$ cat src/rtl/mesi_pkg.sv
// ---------------------------------------------------------------------------
// mesi_pkg
//   Shared MESI encodings for the snoop-side receptor and the local emitter.
//   - ST_* : 3-bit cache block state codes (I/S/E/M)
//   - OP_* : 3-bit bus coherence op codes (101..111 are illegal)
//   - fsm_e : receptor transaction FSM states
//   - op_illegal() : flags op codes outside the legal set
// ---------------------------------------------------------------------------
package mesi_pkg;

  localparam logic [2:0] ST_I = 3'b001;
  localparam logic [2:0] ST_S = 3'b010;
  localparam logic [2:0] ST_E = 3'b011;
  localparam logic [2:0] ST_M = 3'b100;

  localparam logic [2:0] OP_NONE    = 3'b000;
  localparam logic [2:0] OP_RD_MISS = 3'b001;
  localparam logic [2:0] OP_WR_MISS = 3'b010;
  localparam logic [2:0] OP_WB      = 3'b011;
  localparam logic [2:0] OP_INV     = 3'b100;

  typedef enum logic [1:0] {
    FSM_IDLE,
    FSM_LO,
    FSM_HI,
    FSM_WB_WAIT
  } fsm_e;

  function automatic logic op_illegal(input logic [2:0] op);
    return (op > OP_INV);
  endfunction

endpackage

$ cat src/rtl/mesi_snoop_decode.sv
// ---------------------------------------------------------------------------
// mesi_snoop_decode
//   Combinational reaction of one cache block to one snooped bus op.
//   Ports:
//     state_i      current working state of the block
//     op_i         3-bit bus op
//     hit_i        bus tag matches the local block
//     next_state_o state after applying the op
//     change_o     next_state_o differs from state_i
//     shared_o     local copy exists (read miss hit in S/E/M)
//     abort_o      memory must not answer, local M copy supplies data
//     wb_o         a write-back of the local M copy is required
//     err_o        illegal op, or invalidate seen while exclusive/modified
// ---------------------------------------------------------------------------
module mesi_snoop_decode
  import mesi_pkg::*;
(
  input  logic [2:0] state_i,
  input  logic [2:0] op_i,
  input  logic       hit_i,
  output logic [2:0] next_state_o,
  output logic       change_o,
  output logic       shared_o,
  output logic       abort_o,
  output logic       wb_o,
  output logic       err_o
);

  always_comb begin
    next_state_o = state_i;
    shared_o     = 1'b0;
    abort_o      = 1'b0;
    wb_o         = 1'b0;
    // Illegal codes are reported whether or not the tag matches.
    err_o        = op_illegal(op_i);

    if (hit_i) begin
      case (op_i)
        OP_RD_MISS: begin
          case (state_i)
            ST_S: shared_o = 1'b1;
            ST_E: begin
              next_state_o = ST_S;
              shared_o     = 1'b1;
            end
            ST_M: begin
              next_state_o = ST_S;
              shared_o     = 1'b1;
              abort_o      = 1'b1;
              wb_o         = 1'b1;
            end
            default: ;
          endcase
        end
        OP_WR_MISS: begin
          case (state_i)
            ST_S, ST_E: next_state_o = ST_I;
            ST_M: begin
              next_state_o = ST_I;
              abort_o      = 1'b1;
              wb_o         = 1'b1;
            end
            default: ;
          endcase
        end
        OP_INV: begin
          case (state_i)
            ST_S: next_state_o = ST_I;
            ST_E: begin
              next_state_o = ST_I;
              err_o        = 1'b1;
            end
            ST_M: begin
              next_state_o = ST_I;
              err_o        = 1'b1;
              wb_o         = 1'b1;
            end
            default: ;
          endcase
        end
        default: ;
      endcase
    end

    change_o = (next_state_o != state_i);
  end

endmodule

$ cat src/rtl/mesi_receptor.sv
// ---------------------------------------------------------------------------
// mesi_receptor
//   Snoop-side MESI controller for one cache block. Accepts a 6-bit
//   coherence word {op_hi, op_lo} from the shared bus, applies op_lo then
//   op_hi to a working copy of the local state, and reports the reaction.
//   Ports:
//     CLK        clock, rising edge
//     CLR        synchronous active-low reset
//     BUS        coherence word {op_hi, op_lo}
//     BUS_valid  BUS/BUS_tag valid, held by the sender until accepted
//     BUS_tag    tag of the bus transaction
//     blk_tag    tag of the local block
//     state_in   current local state from the emitter
//     wb_ack     memory accepted the write-back
//     state_out  new state for the emitter (holds between strobes)
//     state_we   one-cycle strobe: emitter loads state_out
//     shared     one-cycle pulse: local copy exists
//     abort_mem  one-cycle pulse: local M copy supplies the data
//     wb_req     write-back request, level
//     err        one-cycle pulse: illegal op / invalidate in E or M
//     busy       transaction in progress
// ---------------------------------------------------------------------------
module mesi_receptor
  import mesi_pkg::*;
#(
  parameter int unsigned TAG_W = 8
)
(
  input  logic             CLK,
  input  logic             CLR,
  input  logic [5:0]       BUS,
  input  logic             BUS_valid,
  input  logic [TAG_W-1:0] BUS_tag,
  input  logic [TAG_W-1:0] blk_tag,
  input  logic [2:0]       state_in,
  input  logic             wb_ack,
  output logic [2:0]       state_out,
  output logic             state_we,
  output logic             shared,
  output logic             abort_mem,
  output logic             wb_req,
  output logic             err,
  output logic             busy
);

  fsm_e       fsm_q, fsm_d;
  logic [5:0] word_q, word_d;
  logic       hit_q, hit_d;
  logic [2:0] work_q, work_d;
  logic       wb_flag_q, wb_flag_d;

  logic [2:0] state_out_q, state_out_d;
  logic       state_we_q, state_we_d;
  logic       shared_q, shared_d;
  logic       abort_q, abort_d;
  logic       wb_req_q, wb_req_d;
  logic       err_q, err_d;
  logic       busy_q, busy_d;

  logic       accept;
  logic       wb_done;
  logic [2:0] dec_op;
  logic [2:0] dec_next;
  logic       dec_change, dec_shared, dec_abort, dec_wb, dec_err;

  assign accept  = BUS_valid && !busy_q;
  assign wb_done = wb_req_q && wb_ack;

  // One decoder shared by both op slots; the FSM state selects the field.
  assign dec_op = (fsm_q == FSM_HI) ? word_q[5:3] : word_q[2:0];

  mesi_snoop_decode u_decode (
    .state_i      (work_q),
    .op_i         (dec_op),
    .hit_i        (hit_q),
    .next_state_o (dec_next),
    .change_o     (dec_change),
    .shared_o     (dec_shared),
    .abort_o      (dec_abort),
    .wb_o         (dec_wb),
    .err_o        (dec_err)
  );

  // State and output registers.
  always_ff @(posedge CLK) begin
    if (!CLR) begin
      fsm_q       <= FSM_IDLE;
      word_q      <= '0;
      hit_q       <= 1'b0;
      work_q      <= ST_I;
      wb_flag_q   <= 1'b0;
      state_out_q <= ST_I;
      state_we_q  <= 1'b0;
      shared_q    <= 1'b0;
      abort_q     <= 1'b0;
      wb_req_q    <= 1'b0;
      err_q       <= 1'b0;
      busy_q      <= 1'b0;
    end else begin
      fsm_q       <= fsm_d;
      word_q      <= word_d;
      hit_q       <= hit_d;
      work_q      <= work_d;
      wb_flag_q   <= wb_flag_d;
      state_out_q <= state_out_d;
      state_we_q  <= state_we_d;
      shared_q    <= shared_d;
      abort_q     <= abort_d;
      wb_req_q    <= wb_req_d;
      err_q       <= err_d;
      busy_q      <= busy_d;
    end
  end

  // Next-state logic: FSM, capture registers, working state and wb flag.
  always_comb begin
    fsm_d     = fsm_q;
    word_d    = word_q;
    hit_d     = hit_q;
    work_d    = work_q;
    wb_flag_d = wb_flag_q;

    case (fsm_q)
      FSM_IDLE: begin
        if (accept) begin
          fsm_d     = FSM_LO;
          word_d    = BUS;
          hit_d     = (BUS_tag == blk_tag);
          work_d    = state_in;
          wb_flag_d = 1'b0;
        end
      end
      FSM_LO: begin
        fsm_d     = FSM_HI;
        work_d    = dec_next;
        wb_flag_d = wb_flag_q | dec_wb;
      end
      FSM_HI: begin
        // The FSM leaves HI at the edge that registers the HI result;
        // busy is held for one more cycle from the output logic, so the
        // IDLE cycle that follows still reads as busy and cannot accept.
        work_d    = dec_next;
        wb_flag_d = wb_flag_q | dec_wb;
        fsm_d     = (wb_flag_q | dec_wb) ? FSM_WB_WAIT : FSM_IDLE;
      end
      FSM_WB_WAIT: begin
        if (wb_done) begin
          fsm_d     = FSM_IDLE;
          wb_flag_d = 1'b0;
        end
      end
      default: fsm_d = FSM_IDLE;
    endcase
  end

  // Output logic: values registered at the next edge.
  always_comb begin
    state_out_d = state_out_q;
    state_we_d  = 1'b0;
    shared_d    = 1'b0;
    abort_d     = 1'b0;
    wb_req_d    = 1'b0;
    err_d       = 1'b0;
    busy_d      = 1'b0;

    case (fsm_q)
      FSM_IDLE: begin
        busy_d = accept;
      end
      FSM_LO, FSM_HI: begin
        busy_d     = 1'b1;
        state_we_d = dec_change;
        shared_d   = dec_shared;
        abort_d    = dec_abort;
        err_d      = dec_err;
        if (dec_change) begin
          state_out_d = dec_next;
        end
      end
      FSM_WB_WAIT: begin
        // wb_ack only counts once the request is actually on the wire.
        busy_d   = !wb_done;
        wb_req_d = !wb_done;
      end
      default: ;
    endcase
  end

  assign state_out = state_out_q;
  assign state_we  = state_we_q;
  assign shared    = shared_q;
  assign abort_mem = abort_q;
  assign wb_req    = wb_req_q;
  assign err       = err_q;
  assign busy      = busy_q;

endmodule

$ cat config.mk
export PLATFORM = asap7
export DESIGN_NAME = mesi_receptor
export DESIGN_NICKNAME = d
export VERILOG_FILES = /design/src/rtl/mesi_pkg.sv /design/src/rtl/mesi_snoop_decode.sv /design/src/rtl/mesi_receptor.sv
export SDC_FILE = /design/constraint.sdc
export NUM_CORES = 1
export LEC_CHECK = 0
export BUFFER_PORTS_ARGS = -buffer_cell BUFx2_ASAP7_75t_R
export CORE_MARGIN = 1
export CORE_UTILIZATION = 40
export CORNER = TC
export DETAILED_ROUTE_END_ITERATION = 10
export PLACE_DENSITY = 0.68
export SYNTH_ARGS = -nofsm -noshare
export SYNTH_HDL_FRONTEND = slang
export SYNTH_SLANG_ARGS = --single-unit
$ cat constraint.sdc
# times in ps, capacitances in fF
create_clock -name CLK -period 400 [get_ports CLK]
set_clock_uncertainty 5 [all_clocks]
set_input_delay 60 -clock CLK [delete_from_list [all_inputs] [get_ports CLK]]
set_output_delay 60 -clock CLK [all_outputs]
set_load 1 [all_outputs]
$ cat asap7_excerpts/config.mk
# From asap7/config.mk (excerpt)
# The design's config.mk overrides what is set with ?=.
export DONT_USE_CELLS          = *x1p*_ASAP7* *xp*_ASAP7*
export DONT_USE_CELLS          += SDF* ICG*
export IO_PLACER_H             ?= M4
export IO_PLACER_V             ?= M5
export PLACE_DENSITY ?= 0.60
export MIN_ROUTING_LAYER       ?= M2
export MIN_CLK_ROUTING_LAYER   ?= M4
export MAX_ROUTING_LAYER       ?= M7
$ cat asap7_excerpts/tech.lef
# From asap7/lef/asap7_tech_1x_201209.lef (excerpt)
LAYER M2
  TYPE ROUTING ;
  DIRECTION HORIZONTAL ;
  WIDTH 0.018 ;
  PITCH 0.045 0.036 ;
END M2
LAYER M3
  TYPE ROUTING ;
  DIRECTION VERTICAL ;
  PITCH 0.036 ;
  WIDTH 0.018 ;
END M3
LAYER M4
  TYPE ROUTING ;
  DIRECTION HORIZONTAL ;
  PITCH 0.048 ;
  WIDTH 0.024 ;
END M4
LAYER M5
  TYPE ROUTING ;
  DIRECTION VERTICAL ;
  PITCH 0.048 ;
  WIDTH 0.024 ;
END M5
LAYER M6
  TYPE ROUTING ;
  DIRECTION HORIZONTAL ;
  PITCH 0.064 ;
  WIDTH 0.032 ;
END M6
LAYER M7
  TYPE ROUTING ;
  DIRECTION VERTICAL ;
  PITCH 0.064 ;
  WIDTH 0.032 ;
  TYPE ROUTING ;
  DIRECTION VERTICAL ;
END M7
# From asap7/lef/asap7sc7p5t_28_R_1x_220121a.lef (excerpt)
SITE asap7sc7p5t
  CLASS CORE ;
  SIZE 0.054 BY 0.270 ;
END asap7sc7p5t
$ cat asap7_excerpts/setRC.tcl
# From asap7/setRC.tcl (excerpt)
# Resistance in kohm and capacitance in fF, per um of wire. Final timing uses extracted values instead.
set_layer_rc -layer M2 -resistance 4.62311E-02 -capacitance 1.84542E-01
set_layer_rc -layer M3 -resistance 3.63251E-02 -capacitance 1.53955E-01
set_layer_rc -layer M4 -resistance 2.03083E-02 -capacitance 1.89434E-01
set_layer_rc -layer M5 -resistance 1.93005E-02 -capacitance 1.71593E-01
set_layer_rc -layer M6 -resistance 1.18619E-02 -capacitance 1.76146E-01
set_layer_rc -layer M7 -resistance 1.25311E-02 -capacitance 1.47030E-01
set_wire_rc -signal -resistance 3.23151E-02 -capacitance 1.73323E-01
set_wire_rc -clock -resistance 5.13971E-02 -capacitance 1.44549E-01
$ cat asap7_excerpts/cells.lib
/* An excerpt, not the whole library; the values are those that the flow read. Cells: for some kinds
   of gate, the type with the most instances after synthesis (run 1). It also covers part of the
   worst setup path after layout (run 1). Delay tables are given for some arcs of that path. Of an
   arc's conditions, only those that set its delay on the path are kept. The other tables are
   samples, cut to their first index points. Units and nominal conditions, the same in each file,
   are given once. Everything else is left out. */
/* asap7/lib/NLDM/asap7sc7p5t_AO_RVT_TT_nldm_211120.lib.gz */
library (asap7sc7p5t_AO_RVT_TT_nldm_211120) {
  delay_model : table_lookup;
  capacitive_load_unit (1,ff);
  leakage_power_unit : "1pW";
  time_unit : "1ps";
  voltage_unit : "1V";
  input_threshold_pct_fall : 50;
  input_threshold_pct_rise : 50;
  nom_temperature : 25;
  nom_voltage : 0.7;
  output_threshold_pct_fall : 50;
  output_threshold_pct_rise : 50;
  slew_lower_threshold_pct_fall : 10;
  slew_lower_threshold_pct_rise : 10;
  slew_upper_threshold_pct_fall : 90;
  slew_upper_threshold_pct_rise : 90;
  operating_conditions (PVT_0P7V_25C) {
    process : 1;
    temperature : 25;
    voltage : 0.7;
  }
  lu_table_template (delay_template_7x7_x1) {
    variable_1 : input_net_transition;
    variable_2 : total_output_net_capacitance;
  }
  cell (AO21x2_ASAP7_75t_R) {
    area : 0.10206;
    pin (Y) {
      direction : output;
      function : "(A1 * A2) + (B)";
      max_capacitance : 92.16;
      timing () {
        related_pin : "B";
        timing_sense : positive_unate;
        timing_type : combinational;
        when : "(!A1 * A2)";
        cell_fall (delay_template_7x7_x1) {
          index_1 ("5, 10, 20, 40, 80, 160, 320");
          index_2 ("1.44, 2.88, 5.76, 11.52, 23.04, 46.08, 92.16");
          values ( \
            "25.3696, 28.8538, 34.6081, 44.69, 63.7281, 101.22, 175.987", \
            "26.6295, 30.1124, 35.8648, 45.9498, 64.9904, 102.484, 177.252", \
            "29.1894, 32.6963, 38.4512, 48.5355, 67.5817, 105.079, 179.854", \
            "34.1224, 37.5864, 43.2999, 53.4148, 72.4574, 109.941, 184.702", \
            "41.351, 45.0152, 50.9748, 61.3728, 80.532, 118.021, 192.775", \
            "52.1815, 56.1485, 62.4255, 72.9773, 92.2579, 129.884, 204.626", \
            "67.6085, 72.0037, 78.7969, 89.6165, 109.178, 146.751, 221.601" \
          );
        }
      }
    }
    pin (A1) {
      direction : input;
      capacitance : 0.556339;
    }
    pin (A2) {
      direction : input;
      capacitance : 0.5718;
    }
    pin (B) {
      direction : input;
      capacitance : 0.572446;
    }
  }
}
/* asap7/lib/NLDM/asap7sc7p5t_INVBUF_RVT_TT_nldm_220122.lib.gz */
library (asap7sc7p5t_INVBUF_RVT_TT_nldm_211120) {
  cell (INVx1_ASAP7_75t_R) {
    area : 0.04374;
    leakage_power () {
      value : 51.1588;
    }
    pin (Y) {
      direction : output;
      function : "!A";
      max_capacitance : 46.08;
    }
    pin (A) {
      direction : input;
      capacitance : 0.619928;
    }
  }
}
/* asap7/lib/NLDM/asap7sc7p5t_OA_RVT_TT_nldm_211120.lib.gz */
library (asap7sc7p5t_OA_RVT_TT_nldm_211120) {
  power_lut_template (power_template_7x7_x1) {
    variable_1 : input_transition_time;
    variable_2 : total_output_net_capacitance;
  }
  cell (OA211x2_ASAP7_75t_R) {
    area : 0.11664;
    leakage_power () {
      value : 158.446;
    }
    pin (Y) {
      direction : output;
      function : "(A1 * B * C) + (A2 * B * C)";
      max_capacitance : 92.16;
      internal_power () {
        related_pin : "C";
        when : "(!A1 * A2 * B)";
        rise_power (power_template_7x7_x1) {
          index_1 ("5, 10, 20");
          index_2 ("1.44, 2.88, 5.76");
          values ( \
            "0.182451, 0.188444, 0.196101", \
            "0.18054, 0.186668, 0.194851", \
            "0.179179, 0.184837, 0.192528" \
          );
        }
      }
    }
    pin (A1) {
      direction : input;
      capacitance : 0.488092;
    }
    pin (A2) {
      direction : input;
      capacitance : 0.516908;
    }
    pin (B) {
      direction : input;
      capacitance : 0.393812;
    }
    pin (C) {
      direction : input;
      capacitance : 0.404454;
    }
  }
}
/* asap7/lib/NLDM/asap7sc7p5t_SEQ_RVT_TT_nldm_220123.lib */
library (asap7sc7p5t_SEQ_RVT_TT_nldm_220123) {
  lu_table_template (delay_template_7x7) {
    variable_1 : input_net_transition;
    variable_2 : total_output_net_capacitance;
  }
  power_lut_template (passive_power_template_7x1) {
    variable_1 : input_transition_time;
  }
  cell (DFFHQNx1_ASAP7_75t_R) {
    area : 0.2916;
    leakage_power () {
      value : 229.737;
    }
    pin (QN) {
      direction : output;
      function : "IQN";
      max_capacitance : 46.08;
      timing () {
        related_pin : "CLK";
        timing_sense : non_unate;
        timing_type : rising_edge;
        cell_fall (delay_template_7x7) {
          index_1 ("5, 10, 20, 40, 80, 160, 320");
          index_2 ("0.72, 1.44, 2.88, 5.76, 11.52, 23.04, 46.08");
          values ( \
            "45.3965, 50.6291, 58.9449, 71.3712, 92.0028, 130.155, 205.035", \
            "47.1353, 52.3665, 60.6831, 73.1098, 93.7363, 131.906, 206.78", \
            "50.4067, 55.6394, 63.9543, 76.3841, 97.0178, 135.181, 210.049", \
            "56.0443, 61.2689, 69.5821, 82.014, 102.663, 140.816, 215.688", \
            "63.7522, 69.0054, 77.3232, 89.7627, 110.403, 148.556, 223.446", \
            "74.2208, 79.4393, 87.7537, 100.194, 120.85, 159.017, 233.905", \
            "88.24, 93.4425, 101.744, 114.199, 134.848, 173.039, 247.907" \
          );
        }
      }
    }
    pin (CLK) {
      direction : input;
      capacitance : 0.474736;
      internal_power () {
        when : "(!D * !QN)";
        fall_power (passive_power_template_7x1) {
          index_1 ("5, 10, 20");
          values ( \
            "0.573837, 0.570405, 0.564506" \
          );
        }
      }
    }
    pin (D) {
      direction : input;
      capacitance : 0.558822;
    }
    ff (IQN,IQNN) {
      clocked_on : "CLK";
      next_state : "!D";
    }
  }
}
/* asap7/lib/NLDM/asap7sc7p5t_SIMPLE_RVT_TT_nldm_211120.lib.gz */
library (asap7sc7p5t_SIMPLE_RVT_TT_nldm_211120) {
  lu_table_template (delay_template_7x7_x1) {
    variable_1 : input_net_transition;
    variable_2 : total_output_net_capacitance;
  }
  cell (OR3x2_ASAP7_75t_R) {
    area : 0.10206;
    pin (Y) {
      direction : output;
      function : "(A) + (B) + (C)";
      max_capacitance : 92.16;
      timing () {
        related_pin : "B";
        timing_sense : positive_unate;
        timing_type : combinational;
        cell_fall (delay_template_7x7_x1) {
          index_1 ("5, 10, 20, 40, 80, 160, 320");
          index_2 ("1.44, 2.88, 5.76, 11.52, 23.04, 46.08, 92.16");
          values ( \
            "34.2486, 38.3978, 45.0231, 56.0311, 75.8, 113.653, 188.683", \
            "35.4206, 39.5707, 46.188, 57.2336, 76.9991, 114.833, 189.881", \
            "37.7936, 41.9452, 48.5763, 59.6367, 79.4103, 117.25, 192.278", \
            "42.6835, 46.7935, 53.415, 64.4207, 84.1853, 122.031, 197.049", \
            "50.7643, 55.0868, 61.9103, 73.1987, 93.076, 130.97, 205.968", \
            "62.7933, 67.4338, 74.4996, 86.0082, 106.103, 144.356, 219.366", \
            "81.022, 86.0002, 93.5803, 105.477, 125.958, 164.139, 239.452" \
          );
        }
      }
    }
    pin (A) {
      direction : input;
      capacitance : 0.59146;
    }
    pin (B) {
      direction : input;
      capacitance : 0.551112;
    }
    pin (C) {
      direction : input;
      capacitance : 0.58047;
    }
  }
}
## The excerpt's cells in the synthesized netlist (run 1)

Cells by type:

| library cell | count | area of all instances (um^2) |
|---|---|---|
| DFFHQNx1 | 22 | 6.415 |
| INVx1 | 21 | 0.919 |
| OA211x2 | 16 | 1.866 |
| AO21x2 | 1 | 0.102 |
| OR3x2 | 1 | 0.102 |
| other types (26) | 104 | 10.979 |
| all cells | 165 | 20.383 |

## Cell delays on the worst setup path of the routed design (run 1)

With extracted wires. A load is pins plus wire; the timer also models wire resistance, so a delay can differ from the table's value at that load.

- Kind: reg-to-reg
- Launch clock arrival: 48.3 ps

Arc by arc:

| library cell | pins | transitions | input wire delay (ps) | slew at the input (ps) | fanout | output load (fF) | arc delay (ps) | arrival at the output (ps) |
|---|---|---|---|---|---|---|---|---|
| DFFHQNx1 | CLK to QN | rise to fall | 0.0 | 37.5 | 10 | 8.78 | 91.8 | 140.1 |
| OR3x2 | B to Y | fall to fall | 0.4 | 75.8 | 5 | 4.55 | 57.9 | 198.4 |
| OA211x2 | B to Y | fall to fall | 0.4 | 27.6 | 6 | 4.85 | 51.3 | 250.1 |
| OA21x2 | A1 to Y | fall to fall | 0.3 | 28.2 | 5 | 3.45 | 34.0 | 284.5 |
| OA211x2 | B to Y | fall to fall | 0.2 | 18.9 | 3 | 2.35 | 42.2 | 326.9 |
| OA211x2 | A2 to Y | fall to fall | 0.2 | 18.8 | 2 | 1.91 | 36.7 | 363.7 |
| AO21x2 | B to Y | fall to fall | 0.1 | 17.2 | 1 | 0.64 | 26.5 | 390.4 |

- Arrival time: 390.4 ps
- Required time: 447.3 ps
- Setup slack: 56.9 ps

==> results of run 1 <==
==> metal layers <==
metal | share of wire (%) | vias up | GRT usage, %
M1 | - | 646 | -
M2 | 37 | 763 | 10.7
M3 | 49 | 77 | 11.8
M4 | 9.4 | 14 | 2.49
M5 | 3.8 | 0 | 2.45
M6 | 0 | 0 | 0
M7 | 0 | - | 0
==> sequential cells by signal (all words and copies together), names as in the netlist <==
| name | flops |
|---|---|
| word_q | 6 |
| state_out | 3 |
| work_q | 3 |
| fsm_q | 2 |
| abort_mem | 1 |
| busy | 1 |
| err | 1 |
| hit_q | 1 |
| shared | 1 |
| state_we | 1 |
| wb_flag_q | 1 |
| wb_req | 1 |
==> cell type report <==
cell class                 instances  share of cell area [%]
clock buffer                       4                    1.38
inverter                          23                    4.74
multi-input combinational        114                    49.7
sequential                        22                    26.4
tap                               52                    6.25
timing repair buffer              38                    11.5
==> layout by cell type (no fill, tap or decap), drive strengths merged, types with 3 or more instances in the layout <==
cell type / n
DFFHQN: 22
AND2: 13
INV: 23
AND3: 12
NAND2: 11
XNOR2: 11
AOI21: 6
OR2: 3
OA21: 8
BUF: 42
OA211: 16
OR3: 5
AND4: 6
AO21: 12
==> stage by stage <==
stage,cells,util [%]
2_1_floorplan,165,-
3_3_place_gp,249,48.2
3_5_place_dp,249,48.2
5_1_grt,253,48.9
6_report,253,48.9
4_1_cts,253,48.9
==> logic make-up after synthesis <==
| kind of cell | count (synthesis) |
|---|---|
| simple gates | 54 |
| flops | 22 |
| compound gates | 49 |
| buf+inv | 29 |
| xor+xnor | 11 |
==> report_power, final <==
| part | total [uW] | internal, uW | leakage, uW | switching [uW] |
|---|---|---|---|---|
| clock network | 32.2 | 12.3 | 0.000341 | 19.9 |
| registers | 74.2 | 69.3 | 0.00488 | 4.89 |
| logic | 43.0 | 23.7 | 0.0163 | 19.3 |
==> how the worst min path moves through the flow <==
stage,from,to,slack (ps),depth (start not counted)
finish,BUS[0],word_q[0]$_SDFFE_PN0P_,32,2
global placement,state_out[2]$_SDFFE_PN0P_,state_out[2]$_SDFFE_PN0P_,54,2
CTS,BUS[0],word_q[0]$_SDFFE_PN0P_,31,2
floorplan,state_out[2]$_SDFFE_PN0P_,state_out[2]$_SDFFE_PN0P_,56,2
global route,BUS[2],word_q[2]$_SDFFE_PN0P_,29,2
detailed placement,state_out[2]$_SDFFE_PN0P_,state_out[2]$_SDFFE_PN0P_,55,2
==> results.yml, run 1 <==
timing:
  fin_crit_sh_pct: 85.8
  hold_violations: 0
  setup_slack_ps: 56.9
  setup_viol: 0
  slew-limit-headroom_pct: 67.9
  fin_crit_ps: 343
  hold_ws_ps: 32.4
  slew_violations: 0
  rsz0062_at_grt: "no"
  tns_ps: 0
  max_freq_mhz: 2910
  worst_pin_slew_ps: 103
critical_path:
  critPathTopFamily: "compound AO/OA/AOI/OAI gates"
  cp-startpoint: "fsm_q[1]$_SDFFE_PN0P_"
  cp.arrival_ps: 390
  crit_end: "state_out[1]$_SDFFE_PN0P_"
  crit_buf_inv: 0
  cp-end-kind: "flip-flop"
  critPathMaxStageDelay_ps: 92
  cp.depth: 6
  critical_path.cell_chain: "OR3x2 -> OA211x2 -> OA21x2 -> OA211x2 -> OA211x2 -> AO21x2"
  cp.required_ps: 447
  startpoint_type: "flip-flop"
  rrSetupSlack_ps: 57
  reg2reg_depth: 6
  worst-setup-path-type: "reg2reg"
  r2r-start: "fsm_q[1]$_SDFFE_PN0P_"
  cp_common_cell: "OA211x2"
  r2r_end: "state_out[1]$_SDFFE_PN0P_"
  worst_path_max_delay_cell: "DFFHQNx1"
  cp_max_fo: 10
detailed_routing:
  route.vias.total: 1500
  wl_microns: 373
  vias_per_cell: 5.93
  drcViolationCount: 0
  wl_m4_microns: 35
  wl_per_cell_microns: 1.47
  m3_length_microns: 184
  antenna_left: 0
  drt-initial-drc-count: 40
  wl_m2_microns: 138
  drt_pass1_iterations: 3
synth:
  synth_top_area_share_pct: 31.5
  yosysWarnings: 1
  synthAdderAreaFrac_pct: 0
  async_reset_ff_share_pct: 0
  synth_common_cells: "22 x DFFHQNx1, 21 x INVx1, 16 x OA211x2, 13 x AND2x2, 12 x AND3x1"
  synth_ff_type: "DFFHQNx1"
  synth.largest_area_cell: "DFFHQNx1"
  synth_comb_area_leader: "compound AO/OA/AOI/OAI gates"
  syn_nets: 194
  postSynthCellCount: 165
  synthSimpleGateAreaFrac_pct: 24.2
  syn_area_per_cell_sq_um: 0.124
  synthTopCellsByArea: "DFFHQNx1 31%, OA211x2 9.2%, XNOR2x2 8.7%, AND2x2 5.6%, AND3x1 5.2%"
  synth_compound_area_share_pct: 26.4
  syn_area_sq_um: 20.4
  ys_ff_latch: 22
  yosysSeqAreaShare_pct: 31.5
  synth_cell_types: 31
  synth-xor-area-share_pct: 8.66
  synth.most_common_cell: "DFFHQNx1"
global_route:
  grt_overflow_total: 0
  grt_max_degree: 25
  grt_pass1_vias: 1428
  grt_pass1_wl_microns: 622
  grt_usage_pct: 5.65
cells_and_area:
  multiInputGateArea_sq_um: 12.1
  drive_gt1_share_pct: 49.8
  num-nets-final: 231
  seq_area_sq_um: 6.42
  diodes: 0
  fillers: 258
  final_area_sq_um: 24.3
  area_growth_pct: 19.1
floorplanning:
  io-pin-count: 38
  num_rows: 26
  initial_core_util_pct: 41.0
  die_h_microns: 9.14
  die_area_sq_um: 83.5
  die_x_microns: 9.14
  fp.coreArea_sq_um: 49.7
placement:
  dp_slack_ps: 58.1
  port_buffers: 37
  hpwlAfterDp_microns: 304
  place_area_sq_um: 23.9
  gp_congestion: 0.485
clock_network:
  clkTransAtPathRegs_ps: 37
  cts-resized-gates: 0
  clock_path_buffers: 2
  cts_setup_buffers: 0
  cts_buffers: 3
  cts.htree.levels: 1
  clock_latency_ps: 48
  cts_tree: "done"
  numClockSinks: 22
  clockRootBuffer: "BUFx2"
  hold_buffers: 0
outcome:
  status: "completed"
power_and_ir_drop:
  ir_worst_vdd_v: 0.00137
  power_uw: 149
  p_leak_uw: 0.0215
  pwr_density_cell_nw_per_um2: 6150
job:
  maxCapViolCount: 0
hold_path:
  hp-class: "in2reg"
No activity file was read; power rests on OpenSTA's default activity.
==> inputs of run 2 (changes only) <==
Settings changed: CTS_BUF_LIST set to BUFx2_ASAP7_75t_R BUFx4_ASAP7_75t_R BUFx8_ASAP7_75t_R, TNS_END_PERCENT set to 100.
==> results.yml, run 2 (synthesized netlist as in run 1, its figures left out) <==
placement:
  port_buffers: 37
  gp_congestion: 0.485
  place_area_sq_um: 23.9
  hpwlAfterDp_microns: 304
clock_network:
  clockRootBuffer: "BUFx2"
  cts-resized-gates: 0
  numClockSinks: 22
  clkTransAtPathRegs_ps: 37
  cts_tree: "done"
  clock_latency_ps: 48
  hold_buffers: 0
  cts_buffers: 3
  cts.htree.levels: 1
  cts_setup_buffers: 0
  clock_path_buffers: 2
timing:
  slew_violations: 0
  fin_crit_ps: 343
  max_freq_mhz: 2910
  worst_pin_slew_ps: 103
  rsz0062_at_grt: "no"
  setup_viol: 0
  slew-limit-headroom_pct: 67.9
  fin_crit_sh_pct: 85.8
  hold_violations: 0
  tns_ps: 0
hold_path:
  hp-class: "in2reg"
floorplanning:
  die_h_microns: 9.14
  io-pin-count: 38
  num_rows: 26
  initial_core_util_pct: 41.0
  die_area_sq_um: 83.5
  fp.coreArea_sq_um: 49.7
  die_x_microns: 9.14
cells_and_area:
  final_area_sq_um: 24.3
  area_growth_pct: 19.4
  drive_gt1_share_pct: 49.8
  diodes: 0
  num-nets-final: 231
  final_cell_mix: "40 x BUFx2, 22 x DFFHQNx1, 21 x INVx1, 16 x OA211x2, 13 x AND2x2"
  regMostFlops: "word_q"
  final_common_cell: "BUFx2"
  largest_reg_flops: 6
  final_util_pct: 49.0
power_and_ir_drop:
  pwr_density_cell_nw_per_um2: 6290
  power_frac_comb_pct: 28.1
  p_int_uw: 109
  swShare_pct: 28.7
  sequentialPowerShare_pct: 48.5
  p_leak_uw: 0.0216
  p_clk_share_pct: 23.4
  p_sw_uw: 43.9
  ir_worst_vdd_v: 0.00137
job:
  maxCapViolCount: 0
detailed_routing:
  drt_pass1_iterations: 3
  wl_microns: 373
  vias_per_cell: 5.93
  wl_per_cell_microns: 1.47
  drt-initial-drc-count: 40
  route.vias.total: 1500
  antenna_left: 0
  drcViolationCount: 0
critical_path:
  cp_common_cell: "OA211x2"
  worst_path_max_delay_cell: "DFFHQNx1"
  cp.arrival_ps: 390
  critPathMaxStageDelay_ps: 92
  cp.required_ps: 447
  startpoint_type: "flip-flop"
  cp_max_fo: 10
  worst-setup-path-type: "reg2reg"
  cp-end-kind: "flip-flop"
  critical_path.cell_chain: "OR3x2 -> OA211x2 -> OA21x2 -> OA211x2 -> OA211x2 -> AO21x2"
global_route:
  grt_usage_pct: 5.65
  grt_pass1_vias: 1428
  grt_pass1_wl_microns: 622
  grt_max_degree: 25
  grt_overflow_total: 0
outcome:
  status: "completed"
[run 2: changes by cell type in the layout (fill, tap and decap cells not counted)]
cell    before  now
BUFx8        0    1
BUFx4f       1    0
[run 2: final cells by class]
type                    instances  area, sq um
fillers                       258         25.3
multi-input cells             114         12.1
flip-flops and latches         22         6.42
repair buffers                 38         2.78
well taps                      52         1.52
inverters                      23         1.15
clock buffers                   4        0.394
[run 2: final timing paths]
path	start	endpoint	slack [ps]	cells after the start
worst min-delay path	BUS[0]	word_q[0]$_SDFFE_PN0P_	33	2
worst max-delay path	fsm_q[1]$_SDFFE_PN0P_	state_out[1]$_SDFFE_PN0P_	57	6
worst min register to register	state_out[2]$_SDFFE_PN0P_	state_out[2]$_SDFFE_PN0P_	53	2
worst max register to register	fsm_q[1]$_SDFFE_PN0P_	state_out[1]$_SDFFE_PN0P_	57	6
[run 2: power groups by stage]
stage	Sequential, uW	Clock (uW)	Combinational [uW]
5_1_grt	74.4	38.0	45.1
3_3_place_gp	77.0	0	42.9
4_1_cts	74.1	36.6	43.1
2_1_floorplan	75.8	0	37.3
6_report	74.2	35.8	43.0
3_5_place_dp	77.0	0	43.0
[run 2: critical path: cells and delay by family, from the launching register on]
kind | cells | cell delay, ps
AND/OR/NAND/NOR | 1 | 58
flip-flops | 1 | 92
AO/OA/AOI/OAI | 5 | 191
[run 2: layer usage]
metal / wire, microns / global-route usage (%) / vias to the layer above
M1: - / - / 646
M2: 138 / 10.7 / 763
M3: 184 / 11.8 / 77
M4: 35 / 2.49 / 14
M5: 14 / 2.45 / 0
M6: 0 / 0 / 0
M7: 0 / 0 / -
[run 2: stage by stage]
step	power (uW)	std cells	hold slack (ps)	setup WS, ps
6_report	153	253	32.9	56.9
5_1_grt	158	253	29.8	50.6
4_1_cts	154	253	31.4	57.9
3_5_place_dp	120	249	54.5	58.1
3_3_place_gp	120	249	54.1	62.2
2_1_floorplan	113	165	56.4	66.7
==> inputs of run 3 (changes only) <==
Settings changed: PLACE_DENSITY 0.68 to 0.71.
Clock period 400 ps to 380 ps, I/O delays scaled along.
==> results.yml, run 3 (synthesized netlist as in run 1, its figures left out) <==
timing:
  hold_violations: 0
  tns_ps: 0
  hold_ws_ps: 28.9
  max_freq_mhz: 3000
  fin_crit_sh_pct: 87.7
  fin_crit_ps: 333
  setup_viol: 0
  worst_pin_slew_ps: 100
  slew_violations: 0
  rsz0062_at_grt: "no"
  slew-limit-headroom_pct: 68.7
critical_path:
  cp_max_fo: 9
  worst-setup-path-type: "reg2reg"
  cp-end-kind: "flip-flop"
  cp_common_cell: "OA211x2"
  critical_path.cell_chain: "BUFx3 -> NAND2x1 -> AO21x1 -> OA21x2 -> AND2x2 -> OA211x2 -> OA211x2 -> AOI21x1"
  rrSetupSlack_ps: 47
  worst_path_max_delay_cell: "DFFHQNx1"
  reg2reg_depth: 8
  cp.required_ps: 414
  critPathMaxStageDelay_ps: 80
  cp.arrival_ps: 367
  r2r_end: "state_out[0]$_SDFFE_PN1P_"
  startpoint_type: "flip-flop"
  r2r-start: "fsm_q[0]$_SDFFE_PN0P_"
clock_network:
  clock_path_buffers: 2
  cts_tree: "done"
  cts_setup_buffers: 0
  clkTransAtPathRegs_ps: 38
  cts-resized-gates: 0
  clock_latency_ps: 48
  cts.htree.levels: 1
  hold_buffers: 0
  clockRootBuffer: "BUFx2"
  numClockSinks: 22
  cts_buffers: 3
power_and_ir_drop:
  ir_worst_vdd_v: 0.00154
  pwr_density_cell_nw_per_um2: 6610
  p_leak_uw: 0.0218
cells_and_area:
  seq_area_sq_um: 6.42
  num-nets-final: 232
  fillers: 282
  drive_gt1_share_pct: 50.0
  multiInputGateArea_sq_um: 12.1
  final_util_pct: 49.2
  area_growth_pct: 19.8
  diodes: 0
  final_common_cell: "BUFx2"
  largest_reg_flops: 6
  final_cell_mix: "40 x BUFx2, 22 x DFFHQNx1, 21 x INVx1, 16 x OA211x2, 13 x AND2x2"
  regMostFlops: "word_q"
global_route:
  grt_pass1_wl_microns: 668
  grt_pass1_vias: 1540
  grt_usage_pct: 6.01
  grt_max_degree: 25
  grt_overflow_total: 0
placement:
  gp_congestion: 0.555
  port_buffers: 37
  hpwlAfterDp_microns: 329
hold_path:
  min_path_cells: 2
  hold-path-endpoint: "word_q[4]$_SDFFE_PN0P_"
  hp-class: "in2reg"
  hold_path.startpoint: "BUS[4]"
detailed_routing:
  route.vias.total: 1554
  wl_m4_microns: 44
  vias_per_cell: 6.12
  antenna_left: 0
  wl_m2_microns: 138
  wl_per_cell_microns: 1.54
  drt-initial-drc-count: 34
  wl_microns: 391
  m3_length_microns: 194
  drt_pass1_iterations: 4
  drcViolationCount: 0
floorplanning:
  io-pin-count: 38
  die_x_microns: 9.14
  die_area_sq_um: 83.5
  die_h_microns: 9.14
  fp.coreArea_sq_um: 49.7
  initial_core_util_pct: 41.0
  num_rows: 26
outcome:
  status: "completed"
job:
  maxCapViolCount: 0
-- run 3: changes by cell type in the layout (fill, tap and decap cells not counted), sizes merged --
| cell | delta |
|---|---|
| BUF | +1 |
-- run 3: report_power, final --
part / internal (uW) / total, uW / leakage [uW] / switching [uW]
clock network: 17.0 / 37.9 / 0.000443 / 20.9
registers: 72.9 / 77.6 / 0.00488 / 4.70
logic: 25.0 / 46.0 / 0.0165 / 21.0
total: 115 / 162 / 0.0218 / 46.6
-- run 3: final cells by class --
class                           instances  share of cell area, %
Inverter                               23                   4.72
Clock buffer                            4                   1.61
Timing Repair Buffer                   39                   11.8
Sequential cell                        22                   26.3
Multi-Input combinational cell        114                   49.4
Tap cell                               52                   6.21
-- run 3: critical path: cells and delay by family, from the launching register on --
kind            cells  cell delay [ps]
compound gates      5              153
flops               1               80
simple gates        2               47
buf+inv             1               36
-- run 3: stage by stage --
stage	cell area, sq um	worst slack, ps	instances	power (uW)
CTS	24.4	48.4	254	162
floorplan	20.4	46.7	165	119
finish	24.4	46.8	254	162
detailed placement	24.0	48.3	250	127
global placement	24.0	53.4	250	127
global route	24.4	36.1	254	167
-- run 3: per-layer routing --
| metal | vias to the layer above | part of all wire (%) | track usage (%) |
|---|---|---|---|
| M7 | - | 0 | 0 |
| M6 | 0 | 0 | 0 |
| M5 | 0 | 3.3 | 1.95 |
| M4 | 18 | 11 | 2.49 |
| M3 | 95 | 50 | 12.4 |
| M2 | 793 | 35 | 12.2 |
| M1 | 648 | - | - |
-- run 3: how the worst max path moves through the flow --
stage	start	end	slack, ps	cells after the start
detailed placement	fsm_q[0]$_SDFFE_PN0P_	state_out[0]$_SDFFE_PN1P_	48	8
global route	fsm_q[0]$_SDFFE_PN0P_	state_out[0]$_SDFFE_PN1P_	36	8
finish	fsm_q[0]$_SDFFE_PN0P_	state_out[0]$_SDFFE_PN1P_	47	8
floorplan	fsm_q[0]$_SDFFE_PN0P_	state_out[0]$_SDFFE_PN1P_	47	9
CTS	fsm_q[0]$_SDFFE_PN0P_	state_out[0]$_SDFFE_PN1P_	48	8
global placement	fsm_q[0]$_SDFFE_PN0P_	state_out[0]$_SDFFE_PN1P_	53	8
